`src/rtl/pixl_bus_reader_if.sv`:
```
// pixl_bus_reader_if: Atari bus pins and fabric push port for the pixl read responder.
// The slave modport is the responder's view; the master modport is the view of
// whatever drives the Atari bus and the fabric producer.
interface pixl_bus_reader_if;
    logic        a8_clk;
    logic [15:0] a8_addr;
    logic        a8_rw_n;
    logic [7:0]  a8_data_in;
    logic [7:0]  a8_data_out;
    logic        a8_data_oe;
    logic        push_valid;
    logic [7:0]  push_data;
    logic        push_ready;

    modport slave (
        input  a8_clk,
        input  a8_addr,
        input  a8_rw_n,
        input  a8_data_in,
        output a8_data_out,
        output a8_data_oe,
        input  push_valid,
        input  push_data,
        output push_ready
    );

    modport master (
        output a8_clk,
        output a8_addr,
        output a8_rw_n,
        output a8_data_in,
        input  a8_data_out,
        input  a8_data_oe,
        output push_valid,
        output push_data,
        input  push_ready
    );
endinterface

```
`src/rtl/pixl_bus_reader.sv`:
```
// pixl_bus_reader: Atari-side read responder for the pixl cartridge.
// Answers 6502 reads in the BASE_PAGE register window from a small FIFO that
// fabric producers fill through a valid/ready push port.
//   offset 0x00 STATUS : {not_empty, overflow, 1'b0, count[4:0]}; a write with
//                        bit6 set clears overflow
//   offset 0x01 DATA   : FIFO head (popped at the end of the cycle), or EMPTY_BYTE
//   offset 0x02 RDCOUNT: 8-bit count of DATA reads that popped a byte; present
//                        only when the PIXL_RD_COUNT_EN macro is defined
// phi2 is asynchronous; it is resynchronised with two flops and edge-detected
// with a third, so bus edges act on the fabric 3 clk after they occur.
module pixl_bus_reader #(
    parameter logic [7:0] BASE_PAGE  = 8'hD5,
    parameter int         DEPTH      = 16,
    parameter logic [7:0] EMPTY_BYTE = 8'h00
) (
    input  logic             clk,
    input  logic             rst,
    pixl_bus_reader_if.slave bus
);

    localparam int         AW      = (DEPTH > 1) ? $clog2(DEPTH) : 1;
    localparam logic [4:0] DEPTH_C = 5'(DEPTH);

    typedef enum logic [1:0] {
        ST_IDLE = 2'd0,
        ST_HIT  = 2'd1,
        ST_MISS = 2'd2
    } state_t;

    // ------------------------------------------------------------------
    // Registers
    // ------------------------------------------------------------------
    logic        r_phi_meta;
    logic        r_phi_sync;
    logic        r_phi_prev;

    state_t      r_state;
    logic        r_data_oe;
    logic [7:0]  r_data_out;
    logic [15:0] r_addr;
    logic        r_rw_n;
    logic        r_was_nonempty;

    logic [7:0]  r_mem [DEPTH];
    logic [AW-1:0] r_wptr;
    logic [AW-1:0] r_rptr;
    logic [4:0]  r_count;
    logic        r_push_ready;
    logic        r_ovf;

`ifdef PIXL_RD_COUNT_EN
    logic [7:0]  r_rd_count;
`endif

    // ------------------------------------------------------------------
    // Wires
    // ------------------------------------------------------------------
    logic        w_phi_rise;
    logic        w_phi_fall;
    logic        w_in_page;
    logic [7:0]  w_off;
    logic        w_rd_hit;
    logic [7:0]  w_status;
    logic [7:0]  w_head;
    logic [7:0]  w_rd_value;
    state_t      w_state_nxt;
    logic        w_load;
    logic        w_pop;
    logic        w_ovf_clr;
    logic        w_oe_nxt;
    logic        w_push;
    logic        w_ovf_set;
    logic [4:0]  w_count_nxt;
    logic        w_lat_data_rd;
    logic        w_lat_stat_wr;

    assign w_phi_rise = r_phi_sync & ~r_phi_prev;
    assign w_phi_fall = ~r_phi_sync & r_phi_prev;

    assign w_in_page  = (bus.a8_addr[15:8] == BASE_PAGE);
    assign w_off      = bus.a8_addr[7:0];
    assign w_status   = {(r_count != 5'd0), r_ovf, 1'b0, r_count};
    assign w_head     = r_mem[r_rptr];

    // Decoded meaning of the cycle latched at the rise
    assign w_lat_data_rd = r_rw_n  & (r_addr == {BASE_PAGE, 8'h01});
    assign w_lat_stat_wr = ~r_rw_n & (r_addr == {BASE_PAGE, 8'h00});

    assign w_push    = bus.push_valid & r_push_ready;
    assign w_ovf_set = bus.push_valid & ~r_push_ready;

    assign bus.a8_data_out = r_data_out;
    assign bus.a8_data_oe  = r_data_oe;
    assign bus.push_ready  = r_push_ready;

    // Resynchronise phi2; flops reset high so phi2 high at reset release is not a rise
    always_ff @(posedge clk) begin
        if (rst) begin
            r_phi_meta <= 1'b1;
            r_phi_sync <= 1'b1;
            r_phi_prev <= 1'b1;
        end else begin
            r_phi_meta <= bus.a8_clk;
            r_phi_sync <= r_phi_meta;
            r_phi_prev <= r_phi_sync;
        end
    end

    // Read decode of the live address and the byte a hit would drive
    always_comb begin
        w_rd_hit   = 1'b0;
        w_rd_value = w_status;
        if (w_in_page && bus.a8_rw_n) begin
            case (w_off)
                8'h00: begin
                    w_rd_hit   = 1'b1;
                    w_rd_value = w_status;
                end
                8'h01: begin
                    w_rd_hit   = 1'b1;
                    w_rd_value = (r_count != 5'd0) ? w_head : EMPTY_BYTE;
                end
`ifdef PIXL_RD_COUNT_EN
                8'h02: begin
                    w_rd_hit   = 1'b1;
                    w_rd_value = r_rd_count;
                end
`endif
                default: begin
                    w_rd_hit   = 1'b0;
                    w_rd_value = w_status;
                end
            endcase
        end else begin
            w_rd_hit   = 1'b0;
            w_rd_value = w_status;
        end
    end

    // Bus FSM next state plus the end-of-cycle pop and overflow-clear strobes
    always_comb begin
        w_state_nxt = r_state;
        w_load      = 1'b0;
        w_pop       = 1'b0;
        w_ovf_clr   = 1'b0;
        case (r_state)
            ST_IDLE: begin
                if (w_phi_rise) begin
                    w_load      = 1'b1;
                    w_state_nxt = w_rd_hit ? ST_HIT : ST_MISS;
                end else begin
                    w_state_nxt = ST_IDLE;
                end
            end
            ST_HIT, ST_MISS: begin
                if (w_phi_fall) begin
                    w_state_nxt = ST_IDLE;
                    w_pop       = w_lat_data_rd & r_was_nonempty;
                    w_ovf_clr   = w_lat_stat_wr & ((bus.a8_data_in & 8'h40) != 8'h00);
                end else begin
                    w_state_nxt = r_state;
                end
            end
            default: begin
                w_state_nxt = ST_IDLE;
            end
        endcase
        w_oe_nxt = (w_state_nxt == ST_HIT);
    end

    // FSM state, latched cycle info and registered bus outputs
    always_ff @(posedge clk) begin
        if (rst) begin
            r_state        <= ST_IDLE;
            r_data_oe      <= 1'b0;
            r_data_out     <= 8'h00;
            r_addr         <= 16'h0000;
            r_rw_n         <= 1'b1;
            r_was_nonempty <= 1'b0;
        end else begin
            r_state   <= w_state_nxt;
            r_data_oe <= w_oe_nxt;
            if (w_load) begin
                r_addr         <= bus.a8_addr;
                r_rw_n         <= bus.a8_rw_n;
                r_was_nonempty <= (r_count != 5'd0);
                if (w_rd_hit) begin
                    r_data_out <= w_rd_value;
                end else begin
                    r_data_out <= r_data_out;
                end
            end else begin
                r_addr         <= r_addr;
                r_rw_n         <= r_rw_n;
                r_was_nonempty <= r_was_nonempty;
                r_data_out     <= r_data_out;
            end
        end
    end

    // FIFO occupancy after this clk's push and pop
    always_comb begin
        case ({w_push, w_pop})
            2'b10:   w_count_nxt = r_count + 5'd1;
            2'b01:   w_count_nxt = r_count - 5'd1;
            default: w_count_nxt = r_count;
        endcase
    end

    // FIFO storage; contents need no reset because count gates every read
    always_ff @(posedge clk) begin
        if (w_push) begin
            r_mem[r_wptr] <= bus.push_data;
        end
    end

    // FIFO pointers, count, ready flag and sticky overflow (set beats clear)
    always_ff @(posedge clk) begin
        if (rst) begin
            r_wptr       <= '0;
            r_rptr       <= '0;
            r_count      <= 5'd0;
            r_push_ready <= 1'b1;
            r_ovf        <= 1'b0;
        end else begin
            if (w_push) begin
                r_wptr <= r_wptr + AW'(1);
            end
            if (w_pop) begin
                r_rptr <= r_rptr + AW'(1);
            end
            r_count      <= w_count_nxt;
            r_push_ready <= (w_count_nxt != DEPTH_C);
            if (w_ovf_set) begin
                r_ovf <= 1'b1;
            end else if (w_ovf_clr) begin
                r_ovf <= 1'b0;
            end
        end
    end

`ifdef PIXL_RD_COUNT_EN
    // Count of DATA reads that actually returned a FIFO byte; wraps at 256
    always_ff @(posedge clk) begin
        if (rst) begin
            r_rd_count <= 8'h00;
        end else if (w_pop) begin
            r_rd_count <= r_rd_count + 8'h01;
        end
    end
`endif

endmodule

```
`src/flat_wrapper.sv`:
```
// flat-port wrapper written by rule: the top's interface ports become plain ports
module pixl_bus_reader_flat 
#(
    parameter logic [7:0] BASE_PAGE  = 8'hD5,
    parameter int         DEPTH      = 16,
    parameter logic [7:0] EMPTY_BYTE = 8'h00
)
  (clk, rst, bus_a8_clk, bus_a8_addr, bus_a8_rw_n, bus_a8_data_in, bus_a8_data_out, bus_a8_data_oe, bus_push_valid, bus_push_data, bus_push_ready);
  pixl_bus_reader_if bus_i ();
  input  logic clk;
  input  logic rst;
  input wire logic [$bits(bus_i.a8_clk)-1:0] bus_a8_clk;
  input wire logic [$bits(bus_i.a8_addr)-1:0] bus_a8_addr;
  input wire logic [$bits(bus_i.a8_rw_n)-1:0] bus_a8_rw_n;
  input wire logic [$bits(bus_i.a8_data_in)-1:0] bus_a8_data_in;
  output wire logic [$bits(bus_i.a8_data_out)-1:0] bus_a8_data_out;
  output wire logic [$bits(bus_i.a8_data_oe)-1:0] bus_a8_data_oe;
  input wire logic [$bits(bus_i.push_valid)-1:0] bus_push_valid;
  input wire logic [$bits(bus_i.push_data)-1:0] bus_push_data;
  output wire logic [$bits(bus_i.push_ready)-1:0] bus_push_ready;
  assign bus_i.a8_clk = bus_a8_clk;
  assign bus_i.a8_addr = bus_a8_addr;
  assign bus_i.a8_rw_n = bus_a8_rw_n;
  assign bus_i.a8_data_in = bus_a8_data_in;
  assign bus_a8_data_out = bus_i.a8_data_out;
  assign bus_a8_data_oe = bus_i.a8_data_oe;
  assign bus_i.push_valid = bus_push_valid;
  assign bus_i.push_data = bus_push_data;
  assign bus_push_ready = bus_i.push_ready;
  pixl_bus_reader #(.BASE_PAGE(BASE_PAGE), .DEPTH(DEPTH), .EMPTY_BYTE(EMPTY_BYTE)) u_core (.clk(clk), .rst(rst), .bus(bus_i));
endmodule
```
`config.mk`:
```
export PLATFORM = ihp-sg13g2
export DESIGN_NAME = pixl_bus_reader_flat
export DESIGN_NICKNAME = d
export VERILOG_FILES = /design/src/rtl/pixl_bus_reader_if.sv /design/src/rtl/pixl_bus_reader.sv /design/src/flat_wrapper.sv
export SDC_FILE = /design/constraint.sdc
export NUM_CORES = 1
export LEC_CHECK = 0
export ABC_AREA = 0
export BUFFER_PORTS_ARGS = -buffer_cell sg13g2_buf_2
export CAP_MARGIN = 20
export CORE_MARGIN = 25
export CORE_UTILIZATION = 62
export DETAILED_ROUTE_END_ITERATION = 8
export PLACE_DENSITY = 0.85
export SYNTH_ARGS = -nofsm -noshare
export SYNTH_HDL_FRONTEND = slang
export SYNTH_SLANG_ARGS = --single-unit
```
`constraint.sdc`:
```
create_clock -name clk -period 3.5 [get_ports clk]
set_input_delay 0.7 -clock clk [delete_from_list [all_inputs] [get_ports clk]]
set_output_delay 0.7 -clock clk [all_outputs]
set_load 0.01 [all_outputs]
```
==> summary.txt, run 1 <==
Outcome
  – Status: finished, violations left
  – Failing checks: max-fanout violations

GRT
  – Global-route usage over all layers: 0.0878
  – First-pass GRT wire length: 42500 um
  – Grt total ovfl: 0
  – Vias in the first global route: 5836
  – Pin count of the biggest net entering global routing: 17
  – Initial antenna violation count: 0

Clock tree
  – CTS clk-pin slew, worst paths: 0.03 ns
  – Clock root cell: buf_8
  – Post-CTS Setup Repair Bufs: 0
  – Clock buffer count from CTS: 49
  – Post-CTS Resized: 0
  – TritonCTS clock tree: done
  – # clock sinks: 178
  – Later-pin clock latency in the skew report: 0.37 ns
  – Number of H-tree levels: 5
  – Clock tree buffer depth: 3
  – CTS Hold Buffers Added: 0

Critical path
  – Crit path largest cell delay: 0.75 ns
  – Critical Path AT: 2.25 ns
  – Worst setup SP type: primary input
  – FF-to-FF path depth: 7
  – CP bufs+invs: 1
  – Cells along the critical path: buf_2 -> and2_1 -> nand3_1 -> nor2_1 -> mux2_1
  – CP max-delay cell: nor2_1
  – Critical Path RT: 3.75 ns
  – CP Max Fanout: 8
  – Worst setup EP type: register
  – Setup Crit Path Kind: primary input to register
  – Crit path depth: 5
  – Crit-path leading delay family: simple AND/OR/NAND/NOR gates

Logic synthesis
  – Top cell type's share of synthesized area: 0.572
  – Cells after Synth: 653
  – Synth Cell Area: 15200 um^2
  – Area contributors post-synth: dfrbpq_1 57%, mux2_1 17%, mux4_1 8.5%
  – Synth Area per Inst: 23.3 um^2
  – Netlist cell types: 33
  – Syn. warnings: 1
  – Area leader, netlist: dfrbpq_1
  – Sequential element share of the synthesized area: 0.572
  – Number of synthesized register bits: 178

Drt
  – Metal4 wire length: 830 um
  – Total Routed Length: 27600 um
  – DRT Metal2 WL: 14800 um
  – DRC Markers: 0
  – DRT Pass-1 Iters: 4
  – Routed WL per cell: 30.1 um
  – Metal3 routed wirelength: 11900 um
  – Vias/cell: 6.20
  – Final antenna-violating net count: 0
  – 1st-iter DRT viols: 354
  – Vias post-DR: 5700

STA
  – Fin crit period: 2.00 ns
  – Tcrit/Tclk final: 0.571
  – Final hold violation count: 0
  – Max-slew violations: 0
  – Worst slew pin tran: 0.871 ns
  – RSZ-0062 raised after global routing: no
  – Max-fanout violation count: 1
  – Maximum clock frequency: 0.500 GHz
  – Setup-failing EPs final: 0
  – Relative slew slack: 0.653
  – Clock skew: 0.00559 ns
  – Post-route setup TNS: 0 ns

Finish
  – Finished Layout Cells: 919
  – Fillers: 876
  – Core Util, Final: 0.757
  – Ratio of cells with drive above 1 in the final layout: 0.102
  – Nets@finish: 944
  – Register area: 8720 um^2
  – ANT cells: 0
  – Area Growth Syn to Fin: 20.2%
  – Multi-input gate area: 5910 um^2

Floorplanning
  – # Taps: 0
  – # rows: 41
  – Core area: 24200 um^2
  – Die X: 207 um
  – Die Y: 207 um
  – Initial Util: 0.630
  – Full die area: 42700 um^2
  – Top Ports: 47

Min path
  – Hold path depth: 1
  – Worst Hold Class: register to register

Power and ir drop
  – P_int: 4480 uW
  – Sequential share of power: 0.566
  – Logic pwr share: 0.052
  – P_leak: 0.504 uW
  – Sw Share: 0.158
  – Clock network power share: 0.382
  – PD cells: 290 nW/um^2
  – Sw Pwr: 840 uW
  – VDD IR max: 0.00415 V
  – Design Power: 5320 uW

Placed design
  – Placed cells: 856
  – Routability congestion estimate: 0.532
  – Post-DP HPWL: 19400 um
  – PortBufs: 39

Flow run
  – Max Cap Viol: 0
synthesized netlist by cell type, drive strengths merged:
cell type	count
dfrbpq	178
mux4	34
nand2	47
nand2b	9
or2	6
a21o	3
nor2b	7
nor2	37
nand3	6
buf	65
xnor2	8
or4	5
or3	1
and3	1
a22oi	4
a21oi	28
inv	15
nor3	15
xor2	2
and2	4
and4	1
nand3b	2
nand4	6
a221oi	4
nor4	12
tiehi	1
o21ai	11
mux2	141
worst reg2reg max path: cells and delay by family (launching register included):
kind,cells,stage delay (ns)
buffers and inverters,2,0.58
DFF,1,0.42
muxes,1,0.30
and+or+nand+nor,3,0.27
AOI/OAI and AO/OA,1,0.17
metal layers:
metal	vias up	GRT usage	part of all wire
Metal5	-	0	0.0028
Metal4	7	0.000624	0.030
Metal3	153	0.134	0.43
Metal2	2703	0.227	0.54
Metal1	2837	-	-
power by group through the flow:
stage	Sequential, uW	Combinational, uW	Clock [uW]
detailed placement	3030	267	0
global placement	3020	259	0
global route	3020	303	2130
floorplan	3010	216	0
CTS	3010	273	2040
finish	3010	278	2030
sequential cells by signal, indices dropped and copies added, names as in the netlist, 2 cells and up, named ones only:
signal,cells
u_core.r_count,5
u_core.r_mem,128
u_core.r_wptr,4
u_core.r_rptr,4
u_core.r_addr,16
u_core.bus.a8_data_out,8
u_core.r_state,2
worst paths after layout:
check	start	end	slack (ns)
setup / recovery	bus_push_valid	u_core.r_mem[3][3]$_DFFE_PP_	1.50
setup reg to reg	register	u_core.bus.a8_data_out[3]$_SDFFE_PP0P_	1.63
hold / removal	u_core.r_phi_meta$_SDFF_PP1_	u_core.r_phi_sync$_SDFF_PP1_	0.28
hold reg to reg	u_core.r_phi_meta$_SDFF_PP1_	u_core.r_phi_sync$_SDFF_PP1_	0.28
through the flow:
stage	worst slack [ns]	cell area (um^2)	hold slack [ns]
2_1_floorplan	1.81	16500	0.266
3_5_place_dp	1.19	16700	0.276
4_1_cts	1.58	18300	0.287
3_3_place_gp	1.24	16700	0.273
6_report	1.50	18300	0.285
5_1_grt	1.50	18300	0.299
cell usage in the layout (no fill, tap or decap):
cell / instances
or4_1: 5
or2_1: 6
and3_1: 1
nand2b_1: 9
nand2_1: 47
a221oi_1: 4
a22oi_1: 4
o21ai_1: 11
and2_1: 4
mux2_1: 141
a21o_1: 3
dfrbpq_1: 178
mux4_1: 34
buf_2: 40
nor2b_1: 6
nor4_2: 3
nor3_1: 14
buf_16: 16
inv_1: 29
nand3b_1: 2
nand3_1: 6
and4_1: 1
tiehi: 178
buf_8: 33
nor4_1: 9
xor2_1: 2
buf_1: 51
or3_1: 1
xnor2_1: 8
nand4_1: 6
nor3_2: 1
nor2b_2: 1
nor2_1: 37
a21oi_1: 28
cell type report:
class                   instances  share of cell area
tie cells                     178              0.0705
multi-input cells             394               0.323
clock buffers                  49              0.0821
flip-flops and latches        178               0.476
inverters                      15             0.00446
clock inverters                14             0.00416
repair buffers                 91              0.0400
cell families (layout without fill, tap and decap cells):
logic type,Yosys count,after routing,synth area share
AO/OA/AOI/OAI,50,50,0.0324
XOR/XNOR,10,10,0.00953
buffers and inverters,80,169,0.0395
flip-flops,178,178,0.572
multiplexers,175,175,0.253
other,1,178,0.000476
AND/OR/NAND/NOR,159,159,0.0928
No activity file was read; power rests on OpenSTA's default activity.
==> inputs of run 2 (changes only) <==
--- a/config.mk
+++ b/config.mk
@@ -9,9 +9,9 @@
 export BUFFER_PORTS_ARGS = -buffer_cell sg13g2_buf_2
 export CAP_MARGIN = 20
 export CORE_MARGIN = 25
-export CORE_UTILIZATION = 62
+export CORE_UTILIZATION = 60
 export DETAILED_ROUTE_END_ITERATION = 8
-export PLACE_DENSITY = 0.85
+export PLACE_DENSITY = 0.83
 export SYNTH_ARGS = -nofsm -noshare
 export SYNTH_HDL_FRONTEND = slang
 export SYNTH_SLANG_ARGS = --single-unit
==> constraint.sdc (replaced) <==
create_clock -name clk -period 1.9 [get_ports clk]
set_input_delay 0.38 -clock clk [delete_from_list [all_inputs] [get_ports clk]]
set_output_delay 0.38 -clock clk [all_outputs]
set_load 0.01 [all_outputs]
==> run 2 against run 1 <==
Net effect: the run still ends with max-fanout violations unresolved; worst hold slack worse by 0.11 ns; routed wire length grew 2.5%; cell area up 1.2%; utilization down 0.45 points; global-route usage shrank 0.14 points; critical path depth grew 2; critical endpoint is now u_core.bus.a8_data_out[7]$_SDFFE_PP0P_; largest power group unchanged.
==> summary.txt, run 2 (synthesis gave the netlist of run 1 again) <==
Drt
  – 1st-iter DRT viols: 383
  – Total Routed Length: 28300 um
  – Vias/cell: 6.07
  – DRC Markers: 0
  – DRT Pass-1 Iters: 5
  – Routed WL per cell: 30.1 um
  – Final antenna-violating net count: 0
  – Vias post-DR: 5703

Clock tree
  – Number of H-tree levels: 5
  – CTS clk-pin slew, worst paths: 0.03 ns
  – # clock sinks: 178
  – CTS Hold Buffers Added: 0
  – TritonCTS clock tree: done
  – Post-CTS Setup Repair Bufs: 0
  – Clock root cell: buf_8
  – Clock tree buffer depth: 3
  – Post-CTS Resized: 0
  – Clock buffer count from CTS: 49
  – Later-pin clock latency in the skew report: 0.37 ns

Finish
  – Reg with most FFs: u_core.r_mem
  – Max reg flops: 128
  – Area Growth Syn to Fin: 21.7%
  – Highest-count cells in the layout ignoring fill and taps: 178 x dfrbpq_1, 178 x tiehi, 141 x mux2_1
  – ANT cells: 0
  – Multi-input gate area: 5910 um^2
  – Fillers: 945
  – Nets@finish: 965
  – Ratio of cells with drive above 1 in the final layout: 0.115
  – Design area: 18500 um^2
  – Register area: 8720 um^2

Power and ir drop
  – P_leak: 0.516 uW
  – PD cells: 529 nW/um^2
  – Design Power: 9810 uW
  – VDD IR max: 0.00926 V

Critical path
  – Worst setup SP type: register
  – Crit path to: u_core.bus.a8_data_out[7]$_SDFFE_PP0P_
  – CP Max Fanout: 8
  – FF-to-FF path depth: 7
  – Setup Crit Path Kind: register to register
  – FF-to-FF End: u_core.bus.a8_data_out[7]$_SDFFE_PP0P_
  – Critical Path AT: 1.90 ns
  – R2R setup slack: 0.25 ns
  – Critical Path RT: 2.15 ns
  – CP Launch Point: u_core.r_phi_sync$_SDFF_PP1_
  – Worst setup EP type: register
  – R2R Path Start: u_core.r_phi_sync$_SDFF_PP1_

Min path
  – Worst Hold Class: primary input to register

Placed design
  – Post-placement cell area: 17000 um^2
  – Routability congestion estimate: 0.517
  – PortBufs: 39
  – Post-DP HPWL: 20200 um

STA
  – Fin crit period: 1.65 ns
  – Max-fanout violation count: 1
  – Relative slew slack: 0.835
  – RSZ-0062 raised after global routing: no
  – Final hold violation count: 0
  – Max-slew violations: 0
  – Maximum clock frequency: 0.607 GHz
  – Setup-failing EPs final: 0
  – Clock skew: 0.00461 ns
  – Tcrit/Tclk final: 0.867
  – Post-route setup TNS: 0 ns
  – Worst slew pin tran: 0.413 ns

GRT
  – Vias in the first global route: 6007
  – Global-route usage over all layers: 0.0864
  – Grt total ovfl: 0
  – Pin count of the biggest net entering global routing: 17
  – Initial antenna violation count: 0
  – First-pass GRT wire length: 43600 um

Floorplanning
  – Die X: 209 um
  – # Taps: 0
  – # rows: 41
  – Full die area: 43800 um^2
  – Core area: 24600 um^2
  – Initial Util: 0.619
  – Top Ports: 47
  – Die Y: 209 um

Flow run
  – Max Cap Viol: 0

Outcome
  – Status: finished, violations left
  – Failing checks: max-fanout violations
run 2: cell types whose count changed in the layout (fill, tap and decap cells not counted), sizes merged:
cell	previous run	this run
buf	140	161
run 2: critical path, stage by stage, from the launching register on:
cell and delay (ns):
dfrbpq_1 0.23, inv_1 0.11, nor4_1 0.26, nand4_1 0.43, buf_2 0.22, a221oi_1 0.14
a21oi_1 0.08, nor2_1 0.06
run 2: area by class of cell:
type | count | area share
Tie cell | 178 | 0.0697
Clock buffer | 49 | 0.0811
Clock inverter | 14 | 0.00411
Timing Repair Buffer | 112 | 0.0518
Sequential cell | 178 | 0.470
Inverter | 15 | 0.00440
Multi-Input combinational cell | 394 | 0.319
run 2: how the worst min path moves through the flow:
stage,startpoint,to,slack [ns],cells after the start
after floorplan,u_core.r_phi_meta$_SDFF_PP1_,u_core.r_phi_sync$_SDFF_PP1_,0.27,1
after global placement,u_core.r_phi_meta$_SDFF_PP1_,u_core.r_phi_sync$_SDFF_PP1_,0.27,1
after detailed placement,u_core.r_phi_meta$_SDFF_PP1_,u_core.r_phi_sync$_SDFF_PP1_,0.27,1
after CTS,bus_a8_clk,u_core.r_phi_meta$_SDFF_PP1_,0.15,2
after global routing,bus_a8_clk,u_core.r_phi_meta$_SDFF_PP1_,0.14,2
final,bus_a8_clk,u_core.r_phi_meta$_SDFF_PP1_,0.17,2
run 2: power by group:
part / internal (uW) / total (uW) / switching (uW)
combinational: 291 / 511 / 220
clock: 2520 / 3750 / 1230
sequential: 5440 / 5550 / 105
run 2: layer usage:
| metal | vias to the layer above | GRT usage | routed length [um] |
|---|---|---|---|
| Metal1 | 2884 | - | - |
| Metal2 | 2641 | 0.221 | 15000 |
| Metal3 | 178 | 0.132 | 12100 |
| Metal4 | 0 | 0.00236 | 1160 |
| Metal5 | - | 0 | 0 |
run 2: metrics by stage:
stage | worst slack, ns | utilization | std cells | hold WS, ns
4_1_cts | 0.292 | 0.753 | 940 | 0.149
2_1_floorplan | 0.527 | - | 830 | 0.266
3_3_place_gp | 0.222 | 0.689 | 877 | 0.273
5_1_grt | 0.157 | 0.753 | 940 | 0.139
6_report | 0.252 | 0.753 | 940 | 0.173
3_5_place_dp | 0.141 | 0.689 | 877 | 0.273
==> inputs of run 3 (changes only) <==
--- a/config.mk
+++ b/config.mk
@@ -12,6 +12,7 @@
 export CORE_UTILIZATION = 60
 export DETAILED_ROUTE_END_ITERATION = 8
 export PLACE_DENSITY = 0.83
+export SETUP_SLACK_MARGIN = 0.4
 export SYNTH_ARGS = -nofsm -noshare
 export SYNTH_HDL_FRONTEND = slang
 export SYNTH_SLANG_ARGS = --single-unit
==> run 3 against run 2 <==
Net effect: the flow still finishes with violations (max-fanout violations); cell area up 0.56%; sequential cell count unchanged; critical path depth decreased by 2; clock-buffer cell count unchanged; routed wire length rose by 0.82%; cell count increased by 1.1%.
==> summary.txt, run 3 (synthesis gave the netlist of run 1 again) <==
Flow run
  – Max Cap Viol: 0

Clock tree
  – Clock root cell: buf_8
  – Later-pin clock latency in the skew report: 0.37 ns
  – Number of H-tree levels: 5
  – CTS clk-pin slew, worst paths: 0.03 ns
  – TritonCTS clock tree: done
  – Clock tree buffer depth: 3
  – # clock sinks: 178
  – Clock buffer count from CTS: 49

Placed design
  – Post-placement cell area: 17000 um^2
  – Routability congestion estimate: 0.517
  – PortBufs: 39
  – Post-DP HPWL: 20200 um

Power and ir drop
  – VDD IR max: 0.00940 V
  – PD cells: 526 nW/um^2
  – P_leak: 0.512 uW

Drt
  – Metal3 routed wirelength: 12100 um
  – Metal4 wire length: 1320 um
  – 1st-iter DRT viols: 356
  – Routed WL per cell: 30.0 um
  – DRT Pass-1 Iters: 4
  – Final antenna-violating net count: 0
  – Vias post-DR: 5749
  – DRT Metal2 WL: 15100 um
  – DRC Markers: 0
  – Total Routed Length: 28500 um
  – Vias/cell: 6.05

Min path
  – Worst Hold Class: primary input to register
  – Hold path depth: 2

Floorplanning
  – Full die area: 43800 um^2
  – Die Y: 209 um
  – Top Ports: 47
  – # rows: 41
  – Core area: 24600 um^2
  – # Taps: 0
  – Die X: 209 um
  – Initial Util: 0.619

Critical path
  – Worst setup SP type: register
  – R2R setup slack: 0.44 ns
  – CP Max Fanout: 6
  – Critical Path AT: 1.71 ns
  – Worst setup EP type: register
  – FF-to-FF path depth: 5
  – Critical Path RT: 2.15 ns
  – Setup Crit Path Kind: register to register

STA
  – Tcrit/Tclk final: 0.769
  – Fin crit period: 1.46 ns
  – Max-slew violations: 0
  – Worst slew pin tran: 0.382 ns
  – Setup-failing EPs final: 0
  – WHS: 0.173 ns
  – RSZ-0062 raised after global routing: yes
  – Max-fanout violation count: 1
  – Post-route setup TNS: 0 ns
  – Maximum clock frequency: 0.685 GHz
  – Final hold violation count: 0
  – Relative slew slack: 0.847
  – Clock skew: 0.00502 ns

Finish
  – Most common cell after layout, fill and taps aside: tiehi
  – Nets@finish: 975
  – Design area: 18600 um^2
  – Reg with most FFs: u_core.r_mem
  – ANT cells: 0
  – Ratio of cells with drive above 1 in the final layout: 0.124
  – Max reg flops: 128
  – Highest-count cells in the layout ignoring fill and taps: 178 x tiehi, 176 x dfrbpq_1, 141 x mux2_1
  – Area Growth Syn to Fin: 22.4%

Outcome
  – Status: finished, violations left
  – Failing checks: max-fanout violations

GRT
  – Initial antenna violation count: 0
  – Global-route usage over all layers: 0.0868
  – Pin count of the biggest net entering global routing: 17
  – Grt total ovfl: 0
  – Vias in the first global route: 6077
  – First-pass GRT wire length: 43900 um
[run 3: cell types whose count changed in the layout (fill, tap and decap cells not counted), sizes merged]
cell  previous run  this run
buf            161       171
[run 3: metrics by stage]
| stage | std cells | util | total power, uW | setup slack, ns |
|---|---|---|---|---|
| 2_1_floorplan | 830 | - | 5940 | 0.527 |
| 3_3_place_gp | 877 | 0.689 | 6050 | 0.222 |
| 3_5_place_dp | 877 | 0.689 | 6080 | 0.141 |
| 4_1_cts | 946 | 0.755 | 9810 | 0.440 |
| 5_1_grt | 950 | 0.757 | 10100 | 0.372 |
| 6_report | 950 | 0.757 | 9810 | 0.439 |
[run 3: path summary, 6_finish.rpt]
path / start / end
max: u_core.bus.push_ready$_SDFF_PP1_ / u_core.r_mem[15][5]$_DFFE_PP_
min: bus_a8_clk / u_core.r_phi_meta$_SDFF_PP1_
max reg2reg: u_core.bus.push_ready$_SDFF_PP1_ / u_core.r_mem[15][5]$_DFFE_PP_
min reg2reg: u_core.r_phi_meta$_SDFF_PP1_ / u_core.r_phi_sync$_SDFF_PP1_
[run 3: layout make-up]
cell class / count / area [um^2]
fill: 934 / 5980
timing repair buffer: 122 / 1060
clock buffer: 49 / 1500
multi-input combinational: 394 / 5910
tie: 178 / 1290
clock inverter: 14 / 76.2
inverter: 15 / 81.6
sequential: 178 / 8720
[run 3: metal layers]
| metal | GRT usage | share of wire |
|---|---|---|
| Metal4 | 0.00541 | 0.046 |
| Metal2 | 0.220 | 0.53 |
| Metal3 | 0.132 | 0.43 |
| Metal5 | 0 | 0 |
[run 3: report_power, final]
part           total, uW  switching (uW)  internal [uW]
clock               3750            1230           2520
combinational        512             221            291
sequential          5550             106           5440
[run 3: critical path, cell delays in order (launching register included)]
cell and delay (ns):
dfrbpq_1 0.21, and2_1 0.16, nand3_1 0.29, nor2_1 0.32, buf_8 0.17, mux2_1 0.17
[run 3: what timing repair did]
action / 4_1_cts / 5_1_grt
endpoints found under the hold margin: 0 / 0
pin swaps: 2 / 5
hold buffers: 0 / 0
setup buffers: 6 / 4
setup endpoints to repair: 11 / 16
gates resized for setup: 2 / 4
cloned: 0 / 0
